### src/rtl/seq_detector_param.sv
// Parametrised serial pattern detector with runtime pattern reload and overlap select.
// Optional saturating match counter enabled by defining SEQ_DET_COUNT_EN.
module seq_detector_param #(
  parameter int                   PATTERN_W   = 4,
  parameter logic [PATTERN_W-1:0] PATTERN_RST = 4'b1011,
  parameter int                   CNT_W       = 8
) (
  input  logic                 clk,
  input  logic                 reset_i,
  input  logic                 in_valid_i,
  input  logic                 in_i,
  input  logic                 overlap_i,
  input  logic                 pattern_load_i,
  input  logic [PATTERN_W-1:0] pattern_i,
  output logic                 detected_o,
  output logic                 armed_o,
  output logic [CNT_W-1:0]     match_count_o
);

  localparam int                FILL_W    = $clog2(PATTERN_W + 1);
  localparam logic [FILL_W-1:0] FILL_FULL = FILL_W'(PATTERN_W);

  function automatic logic [FILL_W-1:0] sat_inc_fill(input logic [FILL_W-1:0] v);
    if (v == FILL_FULL) return v;
    else                return v + FILL_W'(1);
  endfunction

  logic [PATTERN_W-1:0] pattern_q, pattern_d;
  logic [PATTERN_W-1:0] hist_q, hist_d;
  logic [FILL_W-1:0]    fill_q, fill_d;
  logic                 det_q, det_d;
  logic                 armed_q, armed_d;

  // Match is judged on next-state history/fill so the pulse lands one cycle after the final bit.
  always_comb begin
    pattern_d = pattern_q;
    hist_d    = hist_q;
    fill_d    = fill_q;
    det_d     = 1'b0;
    if (pattern_load_i) begin
      pattern_d = pattern_i;
      fill_d    = '0;
    end else if (in_valid_i) begin
      hist_d = {hist_q[PATTERN_W-2:0], in_i};
      fill_d = sat_inc_fill(fill_q);
      det_d  = (hist_d == pattern_q) && (fill_d == FILL_FULL);
      if (det_d && !overlap_i) fill_d = '0;
    end
    armed_d = (fill_d == FILL_FULL);
  end

  always_ff @(posedge clk) begin
    if (reset_i) begin
      pattern_q <= PATTERN_RST;
      hist_q    <= '0;
      fill_q    <= '0;
      det_q     <= 1'b0;
      armed_q   <= 1'b0;
    end else begin
      pattern_q <= pattern_d;
      hist_q    <= hist_d;
      fill_q    <= fill_d;
      det_q     <= det_d;
      armed_q   <= armed_d;
    end
  end

  assign detected_o = det_q;
  assign armed_o    = armed_q;

`ifdef SEQ_DET_COUNT_EN
  function automatic logic [CNT_W-1:0] sat_inc_cnt(input logic [CNT_W-1:0] v);
    if (&v) return v;
    else    return v + CNT_W'(1);
  endfunction

  logic [CNT_W-1:0] cnt_q, cnt_d;

  // Counts alongside the detect register so the count and pulse update on the same edge.
  always_comb begin
    cnt_d = cnt_q;
    if (det_d) cnt_d = sat_inc_cnt(cnt_q);
  end

  always_ff @(posedge clk) begin
    if (reset_i) cnt_q <= '0;
    else         cnt_q <= cnt_d;
  end

  assign match_count_o = cnt_q;
`else
  assign match_count_o = '0;
`endif

endmodule

### config.mk
export PLATFORM = asap7
export DESIGN_NAME = seq_detector_param
export DESIGN_NICKNAME = d
export VERILOG_FILES = /design/src/rtl/seq_detector_param.sv
export SDC_FILE = /design/constraint.sdc
export NUM_CORES = 1
export LEC_CHECK = 0
export ABC_CLOCK_PERIOD_IN_PS = 170
export BUFFER_PORTS_ARGS = -buffer_cell BUFx2_ASAP7_75t_R
export CAP_MARGIN = 20
export CORE_UTILIZATION = 35
export CORNER = BC
export CTS_CLUSTER_SIZE = 20
export DETAILED_ROUTE_END_ITERATION = 10
export GPL_TIMING_DRIVEN = 0
export MAX_ROUTING_LAYER = M5
export PLACE_DENSITY = 0.64
export SLEW_MARGIN = 20
export SYNTH_ARGS = -nofsm -noshare
export SYNTH_HDL_FRONTEND = slang
export SYNTH_SLANG_ARGS = --single-unit
### constraint.sdc
# times in ps, capacitances in fF
create_clock -name clk -period 170 [get_ports clk]
set_input_delay 17 -clock clk [delete_from_list [all_inputs] [get_ports clk]]
set_output_delay 17 -clock clk [all_outputs]
set_load 1 [all_outputs]
### asap7_excerpts/config.mk
# Excerpt of asap7/config.mk
# The design's config.mk overrides what is set with ?=.
export DONT_USE_CELLS          = *x1p*_ASAP7* *xp*_ASAP7*
export DONT_USE_CELLS          += SDF* ICG*
export PLACE_DENSITY ?= 0.60
export MIN_ROUTING_LAYER       ?= M2
export MIN_CLK_ROUTING_LAYER   ?= M4
export MAX_ROUTING_LAYER       ?= M7
### asap7_excerpts/tech.lef
# Excerpt of asap7/lef/asap7_tech_1x_201209.lef
LAYER M1
  TYPE ROUTING ;
  DIRECTION VERTICAL ;
  PITCH 0.036 ;
  WIDTH 0.018 ;
END M1
LAYER M2
  TYPE ROUTING ;
  DIRECTION HORIZONTAL ;
  WIDTH 0.018 ;
  PITCH 0.045 0.036 ;
END M2
LAYER M3
  TYPE ROUTING ;
  DIRECTION VERTICAL ;
  PITCH 0.036 ;
  WIDTH 0.018 ;
END M3
LAYER M4
  TYPE ROUTING ;
  DIRECTION HORIZONTAL ;
  PITCH 0.048 ;
  WIDTH 0.024 ;
END M4
LAYER M5
  TYPE ROUTING ;
  DIRECTION VERTICAL ;
  PITCH 0.048 ;
  WIDTH 0.024 ;
END M5
LAYER M6
  TYPE ROUTING ;
  DIRECTION HORIZONTAL ;
  PITCH 0.064 ;
  WIDTH 0.032 ;
END M6
LAYER M7
  TYPE ROUTING ;
  DIRECTION VERTICAL ;
  PITCH 0.064 ;
  WIDTH 0.032 ;
  TYPE ROUTING ;
  DIRECTION VERTICAL ;
END M7
# Excerpt of asap7/lef/asap7sc7p5t_28_R_1x_220121a.lef
SITE asap7sc7p5t
  CLASS CORE ;
  SIZE 0.054 BY 0.270 ;
END asap7sc7p5t
### asap7_excerpts/setRC.tcl
# Excerpt of asap7/setRC.tcl
# Resistance in kohm and capacitance in fF, per um of wire. Final timing uses extracted values instead.
set_layer_rc -layer M2 -resistance 4.62311E-02 -capacitance 1.84542E-01
set_layer_rc -layer M3 -resistance 3.63251E-02 -capacitance 1.53955E-01
set_layer_rc -layer M4 -resistance 2.03083E-02 -capacitance 1.89434E-01
set_layer_rc -layer M5 -resistance 1.93005E-02 -capacitance 1.71593E-01
set_layer_rc -layer M6 -resistance 1.18619E-02 -capacitance 1.76146E-01
set_layer_rc -layer M7 -resistance 1.25311E-02 -capacitance 1.47030E-01
set_wire_rc -signal -resistance 3.23151E-02 -capacitance 1.73323E-01
set_wire_rc -clock -resistance 5.13971E-02 -capacitance 1.44549E-01
### asap7_excerpts/cells.lib
/* Excerpt of the cell library that the flow read, with its values unchanged. Cells: for some kinds
   of gate, the type with the most instances after synthesis. Some cells of the worst setup path
   after layout are included. Some of that path's arcs have their delay table, with only the index
   points near the path's slews and loads. Where several tables fit an arc's edges, the slowest sets
   its delay; tables that set no delay on this path are left out. Further tables are examples, with
   their first few index points only. Units and nominal conditions, the same in each file, are given
   once. Everything else is left out. */
/* asap7/lib/NLDM/asap7sc7p5t_AO_RVT_FF_nldm_211120.lib.gz */
library (asap7sc7p5t_AO_RVT_FF_nldm_211120) {
  delay_model : table_lookup;
  capacitive_load_unit (1,ff);
  leakage_power_unit : "1pW";
  time_unit : "1ps";
  voltage_unit : "1V";
  input_threshold_pct_fall : 50;
  input_threshold_pct_rise : 50;
  nom_temperature : 0;
  nom_voltage : 0.77;
  output_threshold_pct_fall : 50;
  output_threshold_pct_rise : 50;
  slew_lower_threshold_pct_fall : 10;
  slew_lower_threshold_pct_rise : 10;
  slew_upper_threshold_pct_fall : 90;
  slew_upper_threshold_pct_rise : 90;
  operating_conditions (PVT_0P77V_0C) {
    process : 1;
    temperature : 0;
    voltage : 0.77;
  }
  lu_table_template (delay_template_7x7_x1) {
    variable_1 : input_net_transition;
    variable_2 : total_output_net_capacitance;
  }
  cell (AOI21x1_ASAP7_75t_R) {
    area : 0.11664;
    pin (Y) {
      direction : output;
      function : "(!A1 * !B) + (!A2 * !B)";
      timing () {
        related_pin : "B";
        timing_sense : negative_unate;
        timing_type : combinational;
        when : "(A1 * !A2)";
        cell_rise (delay_template_7x7_x1) {
          index_1 ("10, 20, 40");
          index_2 ("0.72, 1.44");
          values ( \
            "9.04459, 10.9626", \
            "11.4443, 13.8547", \
            "14.6526, 17.8209" \
          );
        }
      }
    }
    pin (A1) {
      direction : input;
      capacitance : 1.23979;
    }
    pin (A2) {
      direction : input;
      capacitance : 1.08977;
    }
    pin (B) {
      direction : input;
      capacitance : 1.24162;
    }
  }
}
/* asap7/lib/NLDM/asap7sc7p5t_INVBUF_RVT_FF_nldm_220122.lib.gz */
library (asap7sc7p5t_INVBUF_RVT_FF_nldm_211120) {
  cell (BUFx2_ASAP7_75t_R) {
    area : 0.0729;
    leakage_power () {
      value : 86.9786;
    }
    pin (Y) {
      direction : output;
      function : "A";
    }
    pin (A) {
      direction : input;
      capacitance : 0.577042;
    }
  }
  cell (INVx1_ASAP7_75t_R) {
    area : 0.04374;
    leakage_power () {
      value : 32.6162;
    }
    pin (Y) {
      direction : output;
      function : "!A";
    }
    pin (A) {
      direction : input;
      capacitance : 0.683716;
    }
  }
}
/* asap7/lib/NLDM/asap7sc7p5t_OA_RVT_FF_nldm_211120.lib.gz */
library (asap7sc7p5t_OA_RVT_FF_nldm_211120) {
  lu_table_template (delay_template_7x7_x1) {
    variable_1 : input_net_transition;
    variable_2 : total_output_net_capacitance;
  }
  cell (OA211x2_ASAP7_75t_R) {
    area : 0.11664;
    pin (Y) {
      direction : output;
      function : "(A1 * B * C) + (A2 * B * C)";
      timing () {
        related_pin : "A2";
        timing_sense : positive_unate;
        timing_type : combinational;
        cell_fall (delay_template_7x7_x1) {
          index_1 ("5, 10");
          index_2 ("1.44, 2.88, 5.76");
          values ( \
            "22.2619, 25.0591, 29.6048", \
            "23.5575, 26.3436, 30.8953" \
          );
        }
      }
    }
    pin (A1) {
      direction : input;
      capacitance : 0.541166;
    }
    pin (A2) {
      direction : input;
      capacitance : 0.570419;
    }
    pin (B) {
      direction : input;
      capacitance : 0.437017;
    }
    pin (C) {
      direction : input;
      capacitance : 0.447261;
    }
  }
}
/* asap7/lib/NLDM/asap7sc7p5t_SIMPLE_RVT_FF_nldm_211120.lib.gz */
library (asap7sc7p5t_SIMPLE_RVT_FF_nldm_250407) {
  lu_table_template (delay_template_7x7) {
    variable_1 : input_net_transition;
    variable_2 : total_output_net_capacitance;
  }
  power_lut_template (power_template_7x7) {
    variable_1 : input_transition_time;
    variable_2 : total_output_net_capacitance;
  }
  cell (AND2x2_ASAP7_75t_R) {
    area : 0.08748;
    pin (Y) {
      direction : output;
      function : "(A * B)";
      timing () {
        related_pin : "B";
        timing_sense : positive_unate;
        timing_type : combinational;
        cell_fall (delay_template_7x7) {
          index_1 ("20, 40");
          index_2 ("1.44, 2.88, 5.76");
          values ( \
            "18.7696, 20.9977, 24.8384", \
            "23.5796, 25.9486, 29.8863" \
          );
        }
      }
    }
    pin (A) {
      direction : input;
      capacitance : 0.565527;
    }
    pin (B) {
      direction : input;
      capacitance : 0.577011;
    }
  }
  cell (NAND2x1_ASAP7_75t_R) {
    area : 0.08748;
    cell_leakage_power : 73.0228;
    leakage_power () {
      value : 73.0228;
    }
    pin (Y) {
      direction : output;
      function : "(!A) + (!B)";
      internal_power () {
        related_pin : "B";
        rise_power (power_template_7x7) {
          index_1 ("5, 10, 20");
          index_2 ("0.72, 1.44");
          values ( \
            "0.258992, 0.283162", \
            "0.236216, 0.257186", \
            "0.228164, 0.240709" \
          );
        }
      }
    }
    pin (A) {
      direction : input;
      capacitance : 1.07898;
    }
    pin (B) {
      direction : input;
      capacitance : 1.08055;
    }
  }
  cell (NOR2x1_ASAP7_75t_R) {
    area : 0.08748;
    pin (Y) {
      direction : output;
      function : "(!A * !B)";
      timing () {
        related_pin : "B";
        timing_sense : negative_unate;
        timing_type : combinational;
        cell_fall (delay_template_7x7) {
          index_1 ("20, 40");
          index_2 ("2.88, 5.76, 11.52");
          values ( \
            "15.6103, 22.5113, 35.9617", \
            "20.0074, 28.5541, 42.3803" \
          );
        }
      }
    }
    pin (A) {
      direction : input;
      capacitance : 1.08944;
    }
    pin (B) {
      direction : input;
      capacitance : 1.10419;
    }
  }
}
/* asap7/lib/NLDM/asap7sc7p5t_SEQ_RVT_FF_nldm_220123.lib */
library (asap7sc7p5t_SEQ_RVT_FF_nldm_220123) {
  lu_table_template (delay_template_7x7) {
    variable_1 : input_net_transition;
    variable_2 : total_output_net_capacitance;
  }
  power_lut_template (passive_power_template_7x1) {
    variable_1 : input_transition_time;
  }
  cell (DFFHQNx1_ASAP7_75t_R) {
    area : 0.2916;
    leakage_power () {
      value : 150.698;
    }
    pin (QN) {
      direction : output;
      function : "IQN";
      timing () {
        related_pin : "CLK";
        timing_sense : non_unate;
        timing_type : rising_edge;
        cell_rise (delay_template_7x7) {
          index_1 ("10, 20");
          index_2 ("1.44, 2.88, 5.76");
          values ( \
            "38.6193, 44.0722, 53.2093", \
            "41.225, 46.6707, 55.7888" \
          );
        }
      }
    }
    pin (CLK) {
      direction : input;
      capacitance : 0.52201;
      internal_power () {
        when : "(!D * !QN)";
        fall_power (passive_power_template_7x1) {
          index_1 ("5, 10");
          values ( \
            "0.729938, 0.724046" \
          );
        }
      }
    }
    pin (D) {
      direction : input;
      capacitance : 0.62135;
    }
    ff (IQN,IQNN) {
      clocked_on : "CLK";
      next_state : "!D";
    }
  }
}
Word level (Yosys, flattened, before mapping):

Index checks and enable logic that the tools add are counted.
W data, S select, Z words.

* equal/unequal tests: 4
* reduce and logical (&&, ||, !) cells: 5
* bitwise logic cells: 2
* add/sub/neg operators: 1
* mux-type cells: 6

Operators by type and width (count)
* $mux W3: 6
* $eq A3 B3 Y1 const B: 3
* $eq A4 B4 Y1: 1
* $add A3 B1 Y3 const B: 1
* $reduce_or A3 Y1: 1
* $logic_and A1 B1 Y1: 2
* $not A1 Y1: 2
* $reduce_and A2 Y1: 1
* $logic_not A1 Y1: 1

* input bits: 10
* register bits: 12

Longest topological paths before layout:

* word-level depth: 11
* mapped depth: 5
* gate-level depth less buffers: 4

Worst setup path after synthesis:

Ideal clock, no wire load.

* path kind: register -> register
* from: register hist_q[0]
* to: register fill_q[2]
* period minus slack after synthesis: 138.0 ps
* data arrival time: 123.2 ps
* path slack: 32.0 ps
* cell stages (with the launch flop): 5
* data required time: 155.1 ps
* path through: DFFHQNx1 XNOR2x2 AND2x2 OA211x2 AOI21x1

* cells in the longest elaborated chain, start to end: 6

Ends and longest elaborated chain
* start: declaration: RTL line 29 `logic [PATTERN_W-1:0] hist_q, hist_d;`
* start signal: assignment: RTL line 61 `hist_q <= hist_d;`
* $eq A4 B4 Y1: RTL line 46 `det_d = (hist_d == pattern_q) && (fill_d == FILL_FULL);`
* $logic_and A1 B1 Y1: RTL line 46
* $logic_and A1 B1 Y1: RTL line 47 `if (det_d && !overlap_i) fill_d = '0;`
* $mux W3: RTL line 47
* $mux W3: RTL line 43 `end else if (in_valid_i) begin`
* $mux W3: RTL line 40 `if (pattern_load_i) begin`
* end signal: assignment: RTL line 62 `fill_q <= fill_d;`
* end: declaration: RTL line 30 `logic [FILL_W-1:0] fill_q, fill_d;`

No other way between the ends.
A chain may end at the register's enable or synchronous reset.

Worst setup path after layout:

* from: register fill_q[0]
* to: register fill_q[2]

* cells in the longest elaborated chain, start to end: 10
* elaborated cells on any way between the ends: 11
* classes of those cells: add/sub: 1; eq/ne: 2; mux: 6; reduce/logical: 2

Ends and longest elaborated chain
* $add A3 B1 Y3 / $eq A3 B3 Y1 (equally long branches): RTL line 25, 24
* $mux W3 *: RTL line 24 `if (v == FILL_FULL) return v;`
* $mux W3 *: RTL line 43
* $mux W3 *: RTL line 40
* $eq A3 B3 Y1: RTL line 46
* $logic_and A1 B1 Y1: RTL line 46
* $logic_and A1 B1 Y1: RTL line 47
* $mux W3 *: RTL line 47
* $mux W3 *: RTL line 43
* $mux W3 *: RTL line 40

Mark *: on every way between the ends. The rest lies on a longest branch, timed or not. The select of a mux whose other input is x is not followed.

The excerpt's cells in the synthesized netlist:

Instances and area
* DFFHQNx1: count 12, area of all instances 3.499 sq um
* INVx1: count 11, area of all instances 0.481 sq um
* BUFx2: count 9, area of all instances 0.656 sq um
* NAND2x1: count 8, area of all instances 0.700 sq um
* OA211x2: count 7, area of all instances 0.816 sq um
* AND2x2: count 5, area of all instances 0.437 sq um
* NOR2x1: count 2, area of all instances 0.175 sq um
* AOI21x1: count 1, area of all instances 0.117 sq um
* other types (16): count 26, area of all instances 2.872 sq um
* total: count 81, area of all instances 9.754 sq um

Worst setup path after layout, arc by arc:

With extracted wires. A load is pins plus wire; the timer also models wire resistance, so a delay can differ from the table's value at that load.

* path kind: register -> register
* clock arrival at the launching flip-flop: 29.1 ps

Arc by arc
* DFFHQNx1: arc CLK -> QN, edge in and out rise -> rise, input wire delay 0.0 ps, slew at the input 15.4 ps, load 4.90 fF, cell delay 51.7 ps
* NOR2x1: arc B -> Y, edge in and out rise -> fall, input wire delay 0.1 ps, slew at the input 38.5 ps, load 3.57 fF, cell delay 21.6 ps
* AND2x2: arc B -> Y, edge in and out fall -> fall, input wire delay 0.2 ps, slew at the input 27.4 ps, load 1.30 fF, cell delay 20.3 ps
* OA211x2: arc A2 -> Y, edge in and out fall -> fall, input wire delay 0.1 ps, slew at the input 7.6 ps, load 3.65 fF, cell delay 26.8 ps
* AOI21x1: arc B -> Y, edge in and out fall -> rise, input wire delay 0.4 ps, slew at the input 17.2 ps, load 0.72 fF, cell delay 10.8 ps

* data arrival time: 161.2 ps
* data required time: 190.9 ps
* path slack: 29.7 ps

==> out/results.txt <==
Seq/Total Area, Yosys: 35.87%
Place WS: 28.12 ps
GR Util All Layers: 5.159%
Final setup vio count: 0
WS Path Type: flop to flop
Critical Path Fanout Max: 6
Clock Pin Slew Worst Setup and Hold Paths: 15 ps
TNS Setup: 0 ps
Startpoint types: flop
Max Fclk: 7128 MHz
Post-CTS resize count: 0
Global-route wire length before repair: 263 um
Final min period: 140.3 ps
Iter 0 DRT Violations: 22
Wirelength, routed: 154 um
Final Power: 213.8 uW
Simple-gate share of the synthesized area: 24.66%
Clk_skew: 1.412 ps
Initial core utilization: 36.30%
Gate Count Post-Synth: 81
XOR/XNOR Fraction of Synth Area: 6.577%
Fin. max-slew vios: 0
Filler cells: 149
Die Area: 52.98 um2
Largest family of logic cells by synthesized area: simple AND/OR/NAND/NOR gates
Wirelength per Cell: 1.100 um
Critical-path top delay cell: DFFHQNx1
Post-CTS Setup Inserts: 0
Worst VDD drop: 0.007953 V
#FFs+latches synth: 12
Die width: 7.279 um
TritonCTS clock tree: done
# port buffers: 11
RSZ-0062 raised after global routing: no
Syn Area/Cell: 0.1204 um2
Reg area: 3.499 um2
Antenna Cells: 0
Crit end category: flop
Multi-input gate area: 4.928 um2
CTS Buf Count: 3
Worst slew pin tran: 38.54 ps
Placed Cells: 137
CTS H-tree depth: 1
Req. time, crit path: 191 ps
Compound-cell area share of the yosys netlist: 19.28%
Worst Path Arrival: 161 ps
Crit-path leading delay family: flip-flops
Placer Congestion: 0.5117
Total number of vias: 657
Core area: 26.87 um2
Avg Vias per Cell: 4.693
Largest net degree at the start of global routing: 11
CP Cell Sequence: NOR2x1 > AND2x2 > OA211x2 > AOI21x1
Synthesized-area fraction occupied by adder cells: 0%
Status: completed
Grt ovf: 0
Clock buffer depth: 2
Hold buffers post-CTS: 0
Synth async-reset ratio: 0%
Nets: 114
Boundary Pins: 20
Rows: 19
Slew headroom: 87.96%
Static Leak: 0.007411 uW
Hold WC Path Type: input port to flop
Synth Warn #: 1
Buf/Inv on CP: 0
Root buf cell: BUFx2
Non-Filler Instances: 140
Post-route antenna net violation count: 0
Die height: 7.279 um
Power density cells: 17540 nW/um2
Final Cycle Share: 82.52%
Final hold violations: 0
Unique masters post-synth: 24
Worst hold slack: 5.303 ps
Ys flop type: DFFHQNx1
Worst setup margin: 29.71 ps
Max-cap violation count: 0
First-pass DRT Iterations: 3
Area growth, synth to finish: 24.96%
Vias in the first global route: 674
CTS sink count: 12
HPWL after DPL: 125.5 um
# DRC: 0
Max incr delay on CP: 52 ps
Mapped cell area: 9.754 um2
Share of post-route cells with drive strength above 1: 49.02%
Worst-skew pair later-pin latency: 29 ps
[final timing paths]
| kind | start | end | slack (ps) | cells past startpoint |
|---|---|---|---|---|
| min | reset_i | pattern_q[1]$_SDFFE_PP1P_ | 5 | 2 |
| min reg2reg | pattern_q[1]$_SDFFE_PP1P_ | pattern_q[1]$_SDFFE_PP1P_ | 47 | 2 |
| max reg2reg | fill_q[0]$_SDFF_PP0_ | fill_q[2]$_SDFF_PP0_ | 30 | 4 |
| max | fill_q[0]$_SDFF_PP0_ | fill_q[2]$_SDFF_PP0_ | 30 | 4 |
[per-layer routing]
| metal | part of all wire, % | global-route usage (%) | wire (um) | vias up |
|---|---|---|---|---|
| M1 | - | - | - | 291 |
| M2 | 42 | 8.540 | 65 | 326 |
| M3 | 44 | 7.337 | 68 | 34 |
| M4 | 11 | 2.762 | 17 | 6 |
| M5 | 1.9 | 0.8306 | 3 | 0 |
| M6 | 0 | - | 0 | 0 |
| M7 | 0 | - | 0 | - |
[area by class of cell]
class | count | share of cell area (%)
Inverter | 11 | 3.947
Multi-Input combinational cell | 47 | 40.43
Clock buffer | 3 | 1.794
Sequential cell | 12 | 28.71
Buffer | 10 | 6.579
Tap cell | 38 | 9.091
Tie cell | 8 | 2.871
Timing Repair Buffer | 11 | 6.579
[layout by cell type, fill, tap and decap left out, types with 2 or more instances in the layout]
| cell | netlist | routed |
|---|---|---|
| OA211x2 | 7 | 7 |
| OR2x2 | 4 | 4 |
| BUFx2 | 9 | 23 |
| NOR2x1 | 2 | 2 |
| OA21x2 | 2 | 2 |
| AND4x1 | 2 | 2 |
| DFFHQNx1 | 12 | 12 |
| INVx1 | 11 | 11 |
| TIELOx1 | 1 | 8 |
| AND2x2 | 5 | 5 |
| AO21x1 | 4 | 4 |
| XNOR2x2 | 3 | 3 |
| NAND2x1 | 8 | 8 |
[stage by stage]
step,instance area (um2),util [%]
after detailed placement,11.97,44.55
after CTS,12.19,45.36
after floorplan,10.06,-
after global routing,12.19,45.36
final,12.19,45.36
after global placement,11.97,44.55
[cell usage after synthesis (2+ instances only)]
library cell / count / area, um2
XNOR2x2: 3 / 0.4811
AND4x1: 2 / 0.2041
OA211x2: 7 / 0.8165
NAND2x1: 8 / 0.6998
INVx1: 11 / 0.4811
AO21x1: 4 / 0.3499
BUFx2: 9 / 0.6561
OA21x2: 2 / 0.2041
AND2x2: 5 / 0.4374
NOR2x1: 2 / 0.1750
DFFHQNx1: 12 / 3.499
OR2x2: 4 / 0.3499
[flip-flops by register name, summed over array words and instances (netlist names)]
| signal | count |
|---|---|
| hist_q | 3 |
| pattern_q | 4 |
| armed_o | 1 |
| detected_o | 1 |
| fill_q | 3 |
[logic make-up after synthesis]
family | count (synthesis)
simple gates | 26
buf+inv | 21
compound gates | 17
flops | 12
xor+xnor | 4
other cells | 1
[power breakdown]
part	leakage, uW	total [uW]	switching (uW)	internal (uW)
Sequential	0.00187	115	4.28	111
Clock	0.000130	56.9	33.0	23.9
Combinational	0.00541	41.5	17.1	24.5
Note: power is estimated with default switching activity, not from simulation.
